### config.mk
export PLATFORM = ihp-sg13g2
export DESIGN_NAME = mc_control_fsm_flat
export DESIGN_NICKNAME = d
export VERILOG_FILES = /design/src/rtl/mc_control_fsm_if.sv /design/src/rtl/mc_control_fsm.sv /design/src/flat_wrapper.sv
export SDC_FILE = /design/constraint.sdc
export NUM_CORES = 1
export LEC_CHECK = 0
export ABC_AREA = 1
export BUFFER_PORTS_ARGS = -buffer_cell sg13g2_buf_2
export CAP_MARGIN = 15
export CORE_AREA = 20 20 83 86
export DETAILED_ROUTE_END_ITERATION = 6
export DIE_AREA = 0 0 103 106
export PLACE_DENSITY = 0.55
export SLEW_MARGIN = 20
export SYNTH_ARGS = -nofsm -noshare
export SYNTH_HDL_FRONTEND = slang
export SYNTH_SLANG_ARGS = --single-unit
### constraint.sdc
create_clock -name clk -period 1 [get_ports clk]
set_input_delay 0.15 -clock clk [delete_from_list [all_inputs] [get_ports clk]]
set_output_delay 0.15 -clock clk [all_outputs]
set_load 0.01 [all_outputs]
### src/rtl/mc_control_fsm_if.sv
`default_nettype none
// ============================================================================
// Module      : mc_control_fsm_if
// Description : Control bundle between the multicycle sequencer and the
//               RV32I datapath. The master side is the sequencer (reads the
//               instruction fields and flags, drives enables and selects);
//               the slave side is the datapath.
// Revision    : 1.0 - initial release
// ============================================================================
interface mc_control_fsm_if #(
  parameter int STATE_W = 4
);
  // Instruction fields and status from the datapath
  logic [6:0]         op;
  logic [2:0]         funct3;
  logic               funct7_5;
  logic               Zero;
  logic               mem_ready;

  // Enables and selects toward the datapath
  logic               PCWrite;
  logic               AdrSrc;
  logic               MemWrite;
  logic               IRWrite;
  logic               RegWrite;
  logic [1:0]         ResultSrc;
  logic [1:0]         ALUSrcA;
  logic [1:0]         ALUSrcB;
  logic [1:0]         ImmSrc;
  logic [2:0]         ALUControl;
  logic               illegal_instr;
  logic [STATE_W-1:0] state_dbg;

  modport master (
    input  op, funct3, funct7_5, Zero, mem_ready,
    output PCWrite, AdrSrc, MemWrite, IRWrite, RegWrite, ResultSrc,
           ALUSrcA, ALUSrcB, ImmSrc, ALUControl, illegal_instr, state_dbg
  );

  modport slave (
    output op, funct3, funct7_5, Zero, mem_ready,
    input  PCWrite, AdrSrc, MemWrite, IRWrite, RegWrite, ResultSrc,
           ALUSrcA, ALUSrcB, ImmSrc, ALUControl, illegal_instr, state_dbg
  );
endinterface
`default_nettype wire

### src/rtl/mc_control_fsm.sv
`default_nettype none
// ============================================================================
// Module      : mc_control_fsm
// Description : Moore sequencing controller for the multicycle RV32I core.
//               Steps each instruction through fetch / decode / execute /
//               memory / writeback, drives every datapath enable and mux
//               select, and decodes ALUControl and ImmSrc internally.
//               Stalls in FETCH, MEMREAD and MEMWRITE until mem_ready.
// Options     : MC_JALR_EN - adds jalr support (states JALR_ADR = 11 and
//               JALR = 12). Without it jalr is reported as illegal.
// Revision    : 1.0 - initial release
// ============================================================================
module mc_control_fsm #(
  parameter int STATE_W = 4
) (
  input  wire logic          clk,
  input  wire logic          rst,
  mc_control_fsm_if.master   bus
);

  // --------------------------------------------------------------------------
  // Opcodes recognised by the sequencer
  // --------------------------------------------------------------------------
  localparam logic [6:0] c_OP_LW   = 7'b0000011;
  localparam logic [6:0] c_OP_SW   = 7'b0100011;
  localparam logic [6:0] c_OP_R    = 7'b0110011;
  localparam logic [6:0] c_OP_I    = 7'b0010011;
  localparam logic [6:0] c_OP_JAL  = 7'b1101111;
  localparam logic [6:0] c_OP_BEQ  = 7'b1100011;
`ifdef MC_JALR_EN
  localparam logic [6:0] c_OP_JALR = 7'b1100111;
`endif

  // ALU operation class requested by the current state
  localparam logic [1:0] c_ALUOP_ADD   = 2'b00;
  localparam logic [1:0] c_ALUOP_SUB   = 2'b01;
  localparam logic [1:0] c_ALUOP_FUNCT = 2'b10;

  // Mux select encodings
  localparam logic [1:0] c_SRCA_PC    = 2'b00;
  localparam logic [1:0] c_SRCA_OLDPC = 2'b01;
  localparam logic [1:0] c_SRCA_RD1   = 2'b10;
  localparam logic [1:0] c_SRCB_RD2   = 2'b00;
  localparam logic [1:0] c_SRCB_IMM   = 2'b01;
  localparam logic [1:0] c_SRCB_FOUR  = 2'b10;
  localparam logic [1:0] c_RES_ALUOUT = 2'b00;
  localparam logic [1:0] c_RES_DATA   = 2'b01;
  localparam logic [1:0] c_RES_ALURES = 2'b10;

  // State encoding is the implicit enum order: FETCH=0 ... BEQ=10,
  // then JALR_ADR=11 and JALR=12 when jalr support is built in.
  typedef enum logic [STATE_W-1:0] {
    S_FETCH,
    S_DECODE,
    S_MEMADR,
    S_MEMREAD,
    S_MEMWB,
    S_MEMWRITE,
    S_EXECUTER,
    S_ALUWB,
    S_EXECUTEI,
    S_JAL,
    S_BEQ
`ifdef MC_JALR_EN
    ,
    S_JALR_ADR,
    S_JALR
`endif
  } state_t;

  state_t     r_state;
  state_t     w_state_next;

  logic       w_pc_update;
  logic       w_branch;
  logic       w_adr_src;
  logic       w_mem_write;
  logic       w_ir_write;
  logic       w_reg_write;
  logic       w_illegal;
  logic [1:0] w_result_src;
  logic [1:0] w_alu_src_a;
  logic [1:0] w_alu_src_b;
  logic [1:0] w_alu_op;
  logic [2:0] w_funct_ctrl;
  logic [2:0] w_alu_control;
  logic [1:0] w_imm_src;
  logic       w_is_sub;

  // State register; reset abandons any instruction in flight
  always_ff @(posedge clk or posedge rst) begin
    if (rst) begin
      r_state <= S_FETCH;
    end else begin
      r_state <= w_state_next;
    end
  end

  // Next-state and per-state control decode; unlisted outputs stay 0
  always_comb begin
    w_state_next = r_state;
    w_pc_update  = 1'b0;
    w_branch     = 1'b0;
    w_adr_src    = 1'b0;
    w_mem_write  = 1'b0;
    w_ir_write   = 1'b0;
    w_reg_write  = 1'b0;
    w_illegal    = 1'b0;
    w_result_src = c_RES_ALUOUT;
    w_alu_src_a  = c_SRCA_PC;
    w_alu_src_b  = c_SRCB_RD2;
    w_alu_op     = c_ALUOP_ADD;

    case (r_state)
      S_FETCH: begin
        // PC+4 is written back to PC in the same cycle the IR captures
        w_alu_src_a  = c_SRCA_PC;
        w_alu_src_b  = c_SRCB_FOUR;
        w_result_src = c_RES_ALURES;
        w_adr_src    = 1'b0;
        w_ir_write   = bus.mem_ready;
        w_pc_update  = bus.mem_ready;
        w_state_next = bus.mem_ready ? S_DECODE : S_FETCH;
      end

      S_DECODE: begin
        // OldPC + imm lands in ALUOut as the branch/jump target
        w_alu_src_a = c_SRCA_OLDPC;
        w_alu_src_b = c_SRCB_IMM;
        case (bus.op)
          c_OP_LW,
          c_OP_SW:   w_state_next = S_MEMADR;
          c_OP_R:    w_state_next = S_EXECUTER;
          c_OP_I:    w_state_next = S_EXECUTEI;
          c_OP_JAL:  w_state_next = S_JAL;
          c_OP_BEQ:  w_state_next = S_BEQ;
`ifdef MC_JALR_EN
          c_OP_JALR: w_state_next = S_JALR_ADR;
`endif
          default: begin
            w_illegal    = 1'b1;
            w_state_next = S_FETCH;
          end
        endcase
      end

      S_MEMADR: begin
        w_alu_src_a  = c_SRCA_RD1;
        w_alu_src_b  = c_SRCB_IMM;
        w_state_next = (bus.op == c_OP_SW) ? S_MEMWRITE : S_MEMREAD;
      end

      S_MEMREAD: begin
        w_adr_src    = 1'b1;
        w_result_src = c_RES_ALUOUT;
        w_state_next = bus.mem_ready ? S_MEMWB : S_MEMREAD;
      end

      S_MEMWB: begin
        w_result_src = c_RES_DATA;
        w_reg_write  = 1'b1;
        w_state_next = S_FETCH;
      end

      S_MEMWRITE: begin
        // Strobe stays up for the whole wait so the memory sees a stable write
        w_adr_src    = 1'b1;
        w_result_src = c_RES_ALUOUT;
        w_mem_write  = 1'b1;
        w_state_next = bus.mem_ready ? S_FETCH : S_MEMWRITE;
      end

      S_EXECUTER: begin
        w_alu_src_a  = c_SRCA_RD1;
        w_alu_src_b  = c_SRCB_RD2;
        w_alu_op     = c_ALUOP_FUNCT;
        w_state_next = S_ALUWB;
      end

      S_ALUWB: begin
        w_result_src = c_RES_ALUOUT;
        w_reg_write  = 1'b1;
        w_state_next = S_FETCH;
      end

      S_EXECUTEI: begin
        w_alu_src_a  = c_SRCA_RD1;
        w_alu_src_b  = c_SRCB_IMM;
        w_alu_op     = c_ALUOP_FUNCT;
        w_state_next = S_ALUWB;
      end

      S_JAL: begin
        // PC <- target held in ALUOut; ALU forms OldPC+4 for the link write
        w_alu_src_a  = c_SRCA_OLDPC;
        w_alu_src_b  = c_SRCB_FOUR;
        w_result_src = c_RES_ALUOUT;
        w_pc_update  = 1'b1;
        w_state_next = S_ALUWB;
      end

      S_BEQ: begin
        w_alu_src_a  = c_SRCA_RD1;
        w_alu_src_b  = c_SRCB_RD2;
        w_alu_op     = c_ALUOP_SUB;
        w_result_src = c_RES_ALUOUT;
        w_branch     = 1'b1;
        w_state_next = S_FETCH;
      end

`ifdef MC_JALR_EN
      S_JALR_ADR: begin
        // rs1 + imm into ALUOut, overwriting the decode-stage target
        w_alu_src_a  = c_SRCA_RD1;
        w_alu_src_b  = c_SRCB_IMM;
        w_state_next = S_JALR;
      end

      S_JALR: begin
        w_alu_src_a  = c_SRCA_OLDPC;
        w_alu_src_b  = c_SRCB_FOUR;
        w_result_src = c_RES_ALUOUT;
        w_pc_update  = 1'b1;
        w_state_next = S_ALUWB;
      end
`endif

      default: begin
        w_state_next = S_FETCH;
      end
    endcase
  end

  // Funct-driven ALU selection; only R-type may request subtract
  always_comb begin
    w_is_sub     = bus.op[5] & bus.funct7_5;
    w_funct_ctrl = 3'b000;
    case (bus.funct3)
      3'b000:  w_funct_ctrl = w_is_sub ? 3'b001 : 3'b000;
      3'b010:  w_funct_ctrl = 3'b101;
      3'b110:  w_funct_ctrl = 3'b011;
      3'b111:  w_funct_ctrl = 3'b010;
      default: w_funct_ctrl = 3'b000;
    endcase
  end

  // Final ALUControl from the operation class chosen by the state
  always_comb begin
    w_alu_control = 3'b000;
    case (w_alu_op)
      c_ALUOP_SUB:   w_alu_control = 3'b001;
      c_ALUOP_FUNCT: w_alu_control = w_funct_ctrl;
      default:       w_alu_control = 3'b000;
    endcase
  end

  // Immediate format follows the opcode regardless of state
  always_comb begin
    w_imm_src = 2'b00;
    case (bus.op)
      c_OP_SW:  w_imm_src = 2'b01;
      c_OP_BEQ: w_imm_src = 2'b10;
      c_OP_JAL: w_imm_src = 2'b11;
      default:  w_imm_src = 2'b00;
    endcase
  end

  // Write enables are masked while rst is high; selects already show FETCH
  assign bus.PCWrite       = ~rst & (w_pc_update | (w_branch & bus.Zero));
  assign bus.MemWrite      = ~rst & w_mem_write;
  assign bus.IRWrite       = ~rst & w_ir_write;
  assign bus.RegWrite      = ~rst & w_reg_write;
  assign bus.illegal_instr = ~rst & w_illegal;
  assign bus.AdrSrc        = w_adr_src;
  assign bus.ResultSrc     = w_result_src;
  assign bus.ALUSrcA       = w_alu_src_a;
  assign bus.ALUSrcB       = w_alu_src_b;
  assign bus.ImmSrc        = w_imm_src;
  assign bus.ALUControl    = w_alu_control;
  assign bus.state_dbg     = r_state;

endmodule
`default_nettype wire

### src/flat_wrapper.sv
// flat-port wrapper written by rule: the top's interface ports become plain ports
module mc_control_fsm_flat 
#(
  parameter int STATE_W = 4
)
  (clk, rst, bus_op, bus_funct3, bus_funct7_5, bus_Zero, bus_mem_ready, bus_PCWrite, bus_AdrSrc, bus_MemWrite, bus_IRWrite, bus_RegWrite, bus_ResultSrc, bus_ALUSrcA, bus_ALUSrcB, bus_ImmSrc, bus_ALUControl, bus_illegal_instr, bus_state_dbg);
  mc_control_fsm_if #(.STATE_W(STATE_W)) bus_i ();
  input  wire logic clk;
  input  wire logic rst;
  input wire logic [$bits(bus_i.op)-1:0] bus_op;
  input wire logic [$bits(bus_i.funct3)-1:0] bus_funct3;
  input wire logic [$bits(bus_i.funct7_5)-1:0] bus_funct7_5;
  input wire logic [$bits(bus_i.Zero)-1:0] bus_Zero;
  input wire logic [$bits(bus_i.mem_ready)-1:0] bus_mem_ready;
  output wire logic [$bits(bus_i.PCWrite)-1:0] bus_PCWrite;
  output wire logic [$bits(bus_i.AdrSrc)-1:0] bus_AdrSrc;
  output wire logic [$bits(bus_i.MemWrite)-1:0] bus_MemWrite;
  output wire logic [$bits(bus_i.IRWrite)-1:0] bus_IRWrite;
  output wire logic [$bits(bus_i.RegWrite)-1:0] bus_RegWrite;
  output wire logic [$bits(bus_i.ResultSrc)-1:0] bus_ResultSrc;
  output wire logic [$bits(bus_i.ALUSrcA)-1:0] bus_ALUSrcA;
  output wire logic [$bits(bus_i.ALUSrcB)-1:0] bus_ALUSrcB;
  output wire logic [$bits(bus_i.ImmSrc)-1:0] bus_ImmSrc;
  output wire logic [$bits(bus_i.ALUControl)-1:0] bus_ALUControl;
  output wire logic [$bits(bus_i.illegal_instr)-1:0] bus_illegal_instr;
  output wire logic [$bits(bus_i.state_dbg)-1:0] bus_state_dbg;
  assign bus_i.op = bus_op;
  assign bus_i.funct3 = bus_funct3;
  assign bus_i.funct7_5 = bus_funct7_5;
  assign bus_i.Zero = bus_Zero;
  assign bus_i.mem_ready = bus_mem_ready;
  assign bus_PCWrite = bus_i.PCWrite;
  assign bus_AdrSrc = bus_i.AdrSrc;
  assign bus_MemWrite = bus_i.MemWrite;
  assign bus_IRWrite = bus_i.IRWrite;
  assign bus_RegWrite = bus_i.RegWrite;
  assign bus_ResultSrc = bus_i.ResultSrc;
  assign bus_ALUSrcA = bus_i.ALUSrcA;
  assign bus_ALUSrcB = bus_i.ALUSrcB;
  assign bus_ImmSrc = bus_i.ImmSrc;
  assign bus_ALUControl = bus_i.ALUControl;
  assign bus_illegal_instr = bus_i.illegal_instr;
  assign bus_state_dbg = bus_i.state_dbg;
  mc_control_fsm #(.STATE_W(STATE_W)) u_core (.clk(clk), .rst(rst), .bus(bus_i));
endmodule
==> results by group, run 1 <==
Floorplan
  – Starting Density: 0.270
  – Height of the die: 106 um
  – Core Rows: 16
  – Die ar.: 10900 um2
  – I/O pin cnt: 36
  – Core area: 3770 um2
  – Well Taps: 0
  – Die width: 103 um

Cells and area
  – Design Area, Final: ~1600 um2
  – Max FFs per register: 4
  – Multi-input logic area: 755 um2
  – Ant diodes: 0
  – Layout Area Growth over Synthesis: 57.8%
  – Layout Cells excl Fill: 164
  – Final nets: between 150 and 200
  – Sequential Area: slightly above 200 um2
  – Fill count: around 270
  – Share of cells above drive strength 1: 0.537

Timing
  – Setup TNS Final: -0.275 ns
  – Final Hold Viols: 0
  – Setup Skew: 0.000879 ns
  – Worst-Margin Slew: about 0.16 ns
  – Slew HR: 0.936
  – Hold slack: ~0.31 ns
  – Fmax: 943 MHz
  – Max-fanout violation count: 0
  – Final Max Tran Viols: 0
  – Final period utilization: 1.06
  – Setup violators final: 7
  – Final critical-path setup slack: -0.0604 ns
  – Clock period minus worst slack: about 1.1 ns
  – RSZ-0062 raised after global routing: yes

Detailed routing
  – Drt first-iter violations: 58
  – DR WL Metal3: 1130 um
  – Via count: 811
  – WL Metal4: 126 um
  – WL final: between 3000 and 4000 um
  – Max layer used: Metal4
  – WL Metal2: 2120 um
  – DR pass1 iterations: 4
  – Detailed-route DRC error count: 0
  – Detail Route Antenna Nets: 0
  – WL per Instance: 20.6 um
  – Vias per inst: approximately 5

CTS
  – Clk buf depth: 2
  – CTS clk-pin slew, worst paths: 0.03 ns
  – H-tree Lvls: 1
  – Clock sink total: 4
  – Clock root buffer: buf_2
  – Total CTS buffers: 3
  – Hold buffer count at CTS: 0
  – Clock Latency Late Sink: between 0.1 and 0.15 ns
  – TritonCTS clock tree: done

Pwr
  – Tot Pwr: around 1300 uW
  – VDD IR max: between 10000 and 15000 uV
  – Internal: between 700 and 800 uW
  – Clock group share of total power: 0.081
  – Net Sw Frac: 0.426
  – Pwr per Cell Area: 810 nW/um2
  – Psw: 556 uW
  – Logic pwr share: 0.661
  – Flop pwr share: 0.258
  – Leak: approximately 0.14 uW

Critical path
  – CP top delay family: simple AND/OR/NAND/NOR gates
  – Worst setup EP type: output pin
  – Setup CP Type: flip-flop to output pin
  – Critical Path Most Common Cell: nand2_2
  – Worst path arrival time: around 0.91 ns
  – CP max FO: 4
  – Worst path slowest cell: dfrbpq_2
  – WP data required: 0.85 ns
  – Crit-path cells: nor2_2 > buf_1 > nand2_2 > nand2_2 > nand2_2 > buf_1 > nor2_2 > buf_2
  – Crit path buf inv count: 3
  – Worst path max stage delay: 0.21 ns
  – Worst setup SP type: flip-flop

Placement
  – Placed Area: 1360 um2
  – Post-Place Cells: roughly 140
  – RD Place Congestion: 0.515
  – Dpl hpwl: 2600 um
  – IO buf count: 35

GRT
  – Initial antenna violation count: 0
  – First-pass GRT wire length: 5100 um
  – Total GRT Usage: 0.0429
  – Remaining global-route overflow: 0
  – Vias in the first global route: 803
  – Maximum number of pins on one net before global-route repair: 7

Logic synthesis
  – Sequential-to-total area share from yosys stat: 0.192
  – Synth area leader: dfrbpq_1
  – Synth Area per Inst: 9.71 um2
  – Mapped Area: 1020 um2
  – Yosys reg bits: 4
  – Syn nets: 120
  – Most frequent cells after synthesis: 21 x nor2_1, 18 x nand2_1, 15 x inv_1
  – Mapped Cells: 105
  – Dominant cells by area after synthesis: dfrbpq_1 19%, nor2_1 15%, nand2_1 13%, nor2_2 11%, inv_1 8.0%
  – Post-synth cell types: 16
  – Yosys warns: 1
  – Top-area cell type share of the netlist area: 0.192
  – Count leader, synth: nor2_1
  – Ys flop type: dfrbpq_1

Worst hold path
  – Hold WC Path Type: primary input to flip-flop

Status
  – Violated checks: negative setup slack
  – Outcome: complete, but fails checks

Run
  – Max Cap Violations: 0
==> cell families (layout without fill, tap and decap cells) <==
| logic type | Yosys count | count (layout) | share of synthesized area |
|---|---|---|---|
| buffers and inverters | 20 | 79 | 0.119 |
| AND/OR/NAND/NOR | 70 | 70 | 0.587 |
| flip-flops | 4 | 4 | 0.192 |
| AO/OA/AOI/OAI | 11 | 11 | 0.101 |
==> power by group through the flow <==
stage	clock, uW	combinational (uW)	sequential, uW
final	105	862	336
after detailed placement	0	663	326
after global placement	0	659	324
after CTS	108	813	330
after floorplan	0	369	331
after global routing	115	950	339
==> layout make-up <==
type / count / share of cell area
clock buffer: 3 / 0.0169
multi-input combinational: 81 / 0.469
inverter: 20 / 0.0800
timing repair buffer: 56 / 0.308
sequential: 4 / 0.126
==> worst paths after layout <==
check	from	to	slack, ns	cells past startpoint
worst max-delay path	u_core.bus.state_dbg[0]	bus_ALUControl[1]	-0.06	8
worst min-delay path	bus_op[5]	u_core.bus.state_dbg[3]	0.31	4
worst max register to register	u_core.bus.state_dbg[2]	u_core.bus.state_dbg[1]	0.01	9
worst min register to register	u_core.bus.state_dbg[1]	u_core.bus.state_dbg[3]	0.49	4
max in group asynchronous	rst	u_core.bus.state_dbg[2]	0.62	2
min in group asynchronous	rst	u_core.bus.state_dbg[3]	0.36	2
==> layout by cell type, fill, tap and decap left out, drive strengths merged <==
cell / netlist / final
nor2b: 4 / 4
nor2: 31 / 31
dfrbpq: 4 / 4
nand2: 25 / 25
inv: 20 / 20
a21oi: 4 / 4
buf: 0 / 59
o21ai: 6 / 6
a21o: 1 / 1
nand3: 6 / 6
nand2b: 1 / 1
nor3: 3 / 3
==> tightest hold or removal path, delay by kind of cell <==
kind,cells,cell delay (ns)
and+or+nand+nor,1,0.04
AOI/OAI and AO/OA,1,0.09
buffers and inverters,2,0.14
==> repair_timing <==
| action | 4_1_cts | 5_1_grt |
|---|---|---|
| resized for setup | 8 | 19 |
| setup endpoints to repair | 11 | 15 |
| pin swaps | 5 | 8 |
| setup buffers | 18 | 6 |
==> metal layers <==
layer | up-vias | GRT usage
Metal5 | - | 0
Metal4 | 0 | 0
Metal3 | 26 | 0.0504
Metal2 | 342 | 0.134
Metal1 | 443 | -
==> through the flow <==
step	setup WS, ns	utilization
3_3_place_gp	0.0951	0.360
5_1_grt	-0.106	0.426
6_report	-0.0604	0.426
4_1_cts	-0.0362	0.408
2_1_floorplan	0.140	-
3_5_place_dp	0.0528	0.360
(Power assumes the default switching activity.)
==> run 2: changes to the inputs <==
GPL_TIMING_DRIVEN = 0   (was default)
==> run 2 against run 1 <==
The run still ends with negative setup slack unresolved. Global-route usage down 0.16 points. Utilization unchanged. Sequential power barely moved. Count of clock-buffer cells in the layout unchanged. Non-clock buffer count up 1. Largest power group unchanged. Clock power decreased by 11%. Critical path depth unchanged. Cell count up 0.61%. Sequential share of layout area is the same. Design area unchanged. Largest cell class unchanged. Combinational power is essentially flat.
==> results by group, run 2 (same netlist as run 1, synthesis figures left out) <==
Timing
  – Worst-Margin Slew: approximately 0.15 ns
  – Setup Skew: 0.000704 ns
  – Final Hold Viols: 0
  – Clock period minus worst slack: 1.04 ns
  – Slew HR: 0.941
  – Final period utilization: 1.04
  – Max-fanout violation count: 0
  – RSZ-0062 raised after global routing: yes
  – Fmax: 958 MHz
  – Setup violators final: 5
  – Final Max Tran Viols: 0
  – Final critical-path setup slack: -0.0440 ns

Detailed routing
  – Drt first-iter violations: 46
  – DR pass1 iterations: 3
  – Detailed-route DRC error count: 0
  – WL per Instance: 18.9 um
  – Via count: 771
  – WL final: 3120 um
  – Vias per inst: approximately 4.7
  – Detail Route Antenna Nets: 0

Floorplan
  – Well Taps: 0
  – Core area: 3770 um2
  – Die width: 103 um
  – Starting Density: 0.270
  – Core Rows: 16
  – I/O pin cnt: 36
  – Height of the die: 106 um
  – Die ar.: about 11000 um2

CTS
  – Clock sink total: 4
  – Clock root buffer: buf_2
  – Clock Latency Late Sink: 0.13 ns
  – TritonCTS clock tree: done
  – CTS clk-pin slew, worst paths: 0.03 ns
  – H-tree Lvls: 1
  – Clk buf depth: 2
  – Total CTS buffers: 3

Cells and area
  – Final nets: 182
  – Layout Cells excl Fill: 165
  – Commonest non-fill, non-tap cell in the layout: buf_2
  – Commonest non-fill, non-tap cells in the layout: 41 x buf_2, 18 x buf_1, 16 x nor2_1, 15 x nor2_2, 13 x nand2_1
  – Design Area, Final: 1610 um2
  – Sequential Area: 203 um2
  – Multi-input logic area: 751 um2
  – Ant diodes: 0
  – Utilization after layout: 0.426
  – Share of cells above drive strength 1: 0.515
  – Fill count: about 280
  – Layout Area Growth over Synthesis: 57.8%
  – Max FFs per register: 4

Critical path
  – Worst path arrival time: 0.89 ns
  – Setup CP Type: flip-flop to output pin
  – Worst R2R Setup Slack: 0.11 ns
  – Critical Path Start: u_core.bus.state_dbg[0]
  – Reg-to-Reg Start: u_core.bus.state_dbg[0]
  – Worst setup EP type: output pin
  – Worst setup SP type: flip-flop
  – CP max FO: 4
  – WP data required: 0.85 ns

Pwr
  – Clock group share of total power: 0.073
  – Psw: approximately 520 uW
  – Leak: 0.138 uW
  – Tot Pwr: 1290 uW
  – Pwr per Cell Area: 799 nW/um2
  – Internal: 766 uW
  – Net Sw Frac: 0.404
  – Logic pwr share: 0.668
  – VDD IR max: 5200 uV
  – Flop pwr share: 0.260

Placement
  – Pre-CTS setup slack: roughly 0.021 ns
  – Placed Area: approximately 1300 um2
  – RD Place Congestion: between 0.5 and 0.6
  – Post-Place Cells: 140
  – Dpl hpwl: 2420 um
  – IO buf count: 35

GRT
  – Total GRT Usage: 0.0412
  – Vias in the first global route: slightly above 800
  – Initial antenna violation count: 0
  – Maximum number of pins on one net before global-route repair: 7
  – Remaining global-route overflow: 0
  – First-pass GRT wire length: 5020 um

Status
  – Violated checks: negative setup slack
  – Outcome: complete, but fails checks

Run
  – Max Cap Violations: 0

Worst hold path
  – Worst Hold Launch: bus_mem_ready
  – Hold WC Path Type: primary input to flip-flop
## run 2: changes by cell type in the layout (fill, tap and decap cells not counted)
cell	delta
buf_1	+3
buf_2	-2
nand2_1	+1
nand2_2	-1
## run 2: layout make-up
cell class,count,area share
Multi-Input combinational cell,81,0.467
Timing Repair Buffer,57,0.310
Sequential cell,4,0.126
Inverter,20,0.0800
Clock buffer,3,0.0169
## run 2: power groups by stage
stage / sequential [uW] / combinational [uW] / clock (uW)
floorplan: 331 / 369 / 0
global placement: 327 / 636 / 0
detailed placement: 329 / 633 / 0
CTS: 334 / 752 / 95.1
global route: 337 / 947 / 107
finish: 334 / 859 / 93.3
## run 2: what timing repair did
item | in CTS | in global routing
endpoints found under the setup margin | 7 | 14
hold buffers | 0 | 0
setup buffers | 19 | 11
gates resized for setup | 9 | 16
pin swaps | 6 | 13
## run 2: per-stage QoR
step,TNS [ns],hold slack [ns]
6_report,-0.113,0.311
5_1_grt,-0.650,0.325
4_1_cts,-0.0141,0.312
3_5_place_dp,0,0.442
3_3_place_gp,0,0.444
2_1_floorplan,0,0.327
## run 2: worst paths after layout
kind,to,cells after the start
min in group asynchronous,u_core.bus.state_dbg[3],2
worst max register to register,u_core.bus.state_dbg[1],8
max in group asynchronous,u_core.bus.state_dbg[2],2
worst max-delay path,bus_PCWrite,8
worst min register to register,u_core.bus.state_dbg[3],3
worst min-delay path,u_core.bus.state_dbg[2],4
## run 2: worst max-delay path, cell delays in order (launching register included)
cell      delay [ns]
dfrbpq_2        0.21
inv_4           0.04
nor2_2          0.10
buf_1           0.11
nand2_2         0.08
nand2_2         0.05
a21oi_2         0.03
nor2_2          0.05
buf_2           0.09
## run 2: metal layers
metal	GRT usage	up-vias	routed length (um)
Metal1	-	442	-
Metal2	0.124	327	2020
Metal4	0	0	10
Metal5	0	-	0
Metal3	0.0523	2	1090
==> run 3: changes to the inputs <==
ABC_AREA = default   (was 1)
PLACE_DENSITY = 0.57   (was 0.55)
==> run 3 against run 2 <==
The flow still finishes with violations (negative setup slack). Design area increased by 37%. Count of clock-buffer cells in the layout unchanged. Register-to-register slack got worse by 0.03 ns. Clock power increased by 8%. First-iteration DRC count increased by 24%. Power increased by 71%. Critical path type unchanged. Via count increased by 29%. Combinational power increased by 100%. Critical endpoint is now bus_IRWrite. Non-clock buffer count increased by 23. Fmax decreased by 8.6%.
==> results by group, run 3 <==
Status
  – Outcome: complete, but fails checks
  – Violated checks: negative setup slack

CTS
  – Clk buf depth: 2
  – Total CTS buffers: 3
  – CTS clk-pin slew, worst paths: 0.03 ns
  – H-tree Lvls: 1
  – Hold buffer count at CTS: 0
  – Clock root buffer: buf_2
  – Clock sink total: 4
  – TritonCTS clock tree: done
  – Clock Latency Late Sink: approximately 0.14 ns

Logic synthesis
  – Ys flop type: dfrbpq_1
  – Sequential-to-total area share from yosys stat: 0.175
  – Yosys reg bits: 4
  – Post-synth cell types: 27
  – Most frequent cells after synthesis: 11 x a21oi_1, 9 x nand2_1, 9 x nor2_1
  – Yosys warns: 1
  – Mapped Area: roughly 1100 um2
  – Dominant cells by area after synthesis: dfrbpq_1 17%, a21oi_1 8.9%, nand2_1 5.8%, nor2_1 5.8%, nor4_1 5.8%
  – Synth area leader: dfrbpq_1
  – Synth Area per Inst: 11.7 um2
  – Syn nets: 111
  – Mapped Cells: 96
  – Top-area cell type share of the netlist area: 0.175
  – Count leader, synth: a21oi_1

GRT
  – Initial antenna violation count: 0
  – Total GRT Usage: 0.0538
  – First-pass GRT wire length: 6470 um
  – Vias in the first global route: 940
  – Maximum number of pins on one net before global-route repair: 9
  – Remaining global-route overflow: 0

Detailed routing
  – Vias per inst: 5.84
  – Drt first-iter violations: 57
  – Detailed-route DRC error count: 0
  – Detail Route Antenna Nets: 0
  – Via count: approximately 1000
  – WL per Instance: 25.3 um
  – DR pass1 iterations: 4
  – WL final: 4320 um

Pwr
  – Logic pwr share: 0.788
  – Pwr per Cell Area: 997 nW/um2
  – VDD IR max: 8650 uV
  – Net Sw Frac: 0.381
  – Flop pwr share: 0.166
  – Psw: 837 uW
  – Leak: 0.118 uW
  – Internal: 1360 uW
  – Clock group share of total power: 0.046

Run
  – Max Cap Violations: 0

Critical path
  – Critical Path Most Common Cell: buf_16
  – Worst path arrival time: 0.99 ns
  – Worst R2R Setup Slack: around 0.080 ns
  – Worst setup SP type: flip-flop
  – Setup CP Type: flip-flop to output pin
  – WP data required: 0.85 ns
  – Reg2reg end: u_core.bus.state_dbg[1]
  – Worst path slowest cell: dfrbpq_2
  – Worst path max stage delay: between 0.15 and 0.2 ns
  – Worst setup EP type: output pin
  – Worst r2r path cells: 8
  – Crit path buf inv count: 4
  – CP top delay family: simple AND/OR/NAND/NOR gates
  – CP max FO: 5
  – Reg-to-Reg Start: u_core.bus.state_dbg[1]
  – Crit-path cells: buf_8 > buf_16 > buf_16 > nor4_2 > and3_1 > buf_2

Placement
  – IO buf count: 35
  – Post-Place Cells: approximately 140
  – RD Place Congestion: 0.576
  – Dpl hpwl: 2890 um

Timing
  – Max-fanout violation count: 0
  – RSZ-0062 raised after global routing: yes
  – Final Hold Viols: 0
  – Setup Skew: between 0.0005 and 0.0006 ns
  – Final critical-path setup slack: -0.142 ns
  – Setup violators final: 13
  – Worst-Margin Slew: 0.231 ns
  – Hold slack: between 0.2 and 0.3 ns
  – Slew HR: 0.908
  – Final Max Tran Viols: 0
  – Fmax: 876 MHz
  – Clock period minus worst slack: 1.14 ns
  – Final period utilization: 1.14

Cells and area
  – Commonest non-fill, non-tap cells in the layout: 43 x buf_2, 25 x buf_1, 9 x a21oi_1
  – Commonest non-fill, non-tap cell in the layout: buf_2
  – Ant diodes: 0
  – Layout Area Growth over Synthesis: 96.3%
  – Layout Cells excl Fill: 171
  – Multi-input logic area: 907 um2
  – Utilization after layout: 0.583
  – Sequential Area: between 200 and 250 um2
  – Final nets: 188
  – Max FFs per register: 4
  – Share of cells above drive strength 1: 0.485
  – Fill count: between 200 and 250

Worst hold path
  – Worst Hold Launch: bus_op[5]
  – Hold depth: 3
  – Hold WC Path Type: primary input to flip-flop
  – Hold worst-path end: u_core.bus.state_dbg[2]

Floorplan
  – Die width: 103 um
  – Starting Density: 0.297
  – Die ar.: 10900 um2
  – Well Taps: 0
  – I/O pin cnt: 36
  – Height of the die: 106 um
  – Core Rows: 16
  – Core area: 3770 um2
[run 3: cell types whose count changed after synthesis, sizes merged, moves of 4 or more]
| cell | change |
|---|---|
| nor4 | +7 |
| buf | +8 |
| nand2 | -16 |
| inv | -16 |
| nor2 | -22 |
| nor3 | +4 |
| nand4 | +4 |
| a21oi | +7 |
[run 3: worst max-delay path by stage]
stage	from	endpoint	slack (ns)	cells after the start
after floorplan	u_core.bus.state_dbg[1]	bus_IRWrite	0.02	4
after global placement	u_core.bus.state_dbg[1]	bus_ALUControl[0]	-0.02	7
after detailed placement	u_core.bus.state_dbg[2]	bus_RegWrite	-0.29	7
after CTS	u_core.bus.state_dbg[3]	bus_RegWrite	-0.12	6
after global routing	u_core.bus.state_dbg[3]	bus_IRWrite	-0.19	6
final	u_core.bus.state_dbg[3]	bus_IRWrite	-0.14	6
[run 3: cell families after synthesis]
| family | after synthesis | synth area share |
|---|---|---|
| and+or+nand+nor | 56 | 0.471 |
| xor gates and xnor gates | 2 | 0.0259 |
| muxes | 2 | 0.0324 |
| AOI/OAI and AO/OA | 20 | 0.168 |
| DFF | 4 | 0.175 |
| buffers and inverters | 12 | 0.128 |
[run 3: layout make-up]
type                    instances  share of cell area
flip-flops and latches          4              0.0923
multi-input cells              80               0.412
clock buffers                   3              0.0124
repair buffers                 75               0.397
inverters                       4             0.00989
plain buffers                   5              0.0767
[run 3: power groups by stage]
stage | logic [uW] | clock network, uW | registers, uW
after floorplan | 630 | 0 | 338
after global placement | 970 | 0 | 333
after detailed placement | 1020 | 0 | 333
after CTS | 1490 | 102 | 352
after global routing | 1860 | 111 | 368
final | 1730 | 101 | 364
[run 3: what timing repair did]
item / CTS / global route
endpoints found under the setup margin: 17 / 17
pin swaps: 10 / 11
setup buffers: 19 / 16
resized for setup: 50 / 19
[run 3: worst min-delay path, cell delays in order]
cell and delay (ns):
buf_2 0.09, nand4_1 0.05, nand3_1 0.08
[run 3: metrics by stage]
| stage | area (um2) | TNS, ns | total power [uW] | setup WS, ns |
|---|---|---|---|---|
| floorplan | 1120 | 0 | 968 | 0.0212 |
| global placement | 1440 | -0.0195 | 1300 | -0.0195 |
| detailed placement | 1500 | -2.73 | 1350 | -0.294 |
| CTS | 1990 | -0.962 | 1950 | -0.115 |
| global route | 2200 | -1.69 | 2340 | -0.187 |
| finish | 2200 | -0.969 | 2200 | -0.142 |
[run 3: per-layer routing]
metal	part of all wire	global-route usage	wire (um)
Metal2	0.55	0.148	2390
Metal3	0.41	0.0783	1770
Metal4	0.039	0	170
Metal5	0	0	0
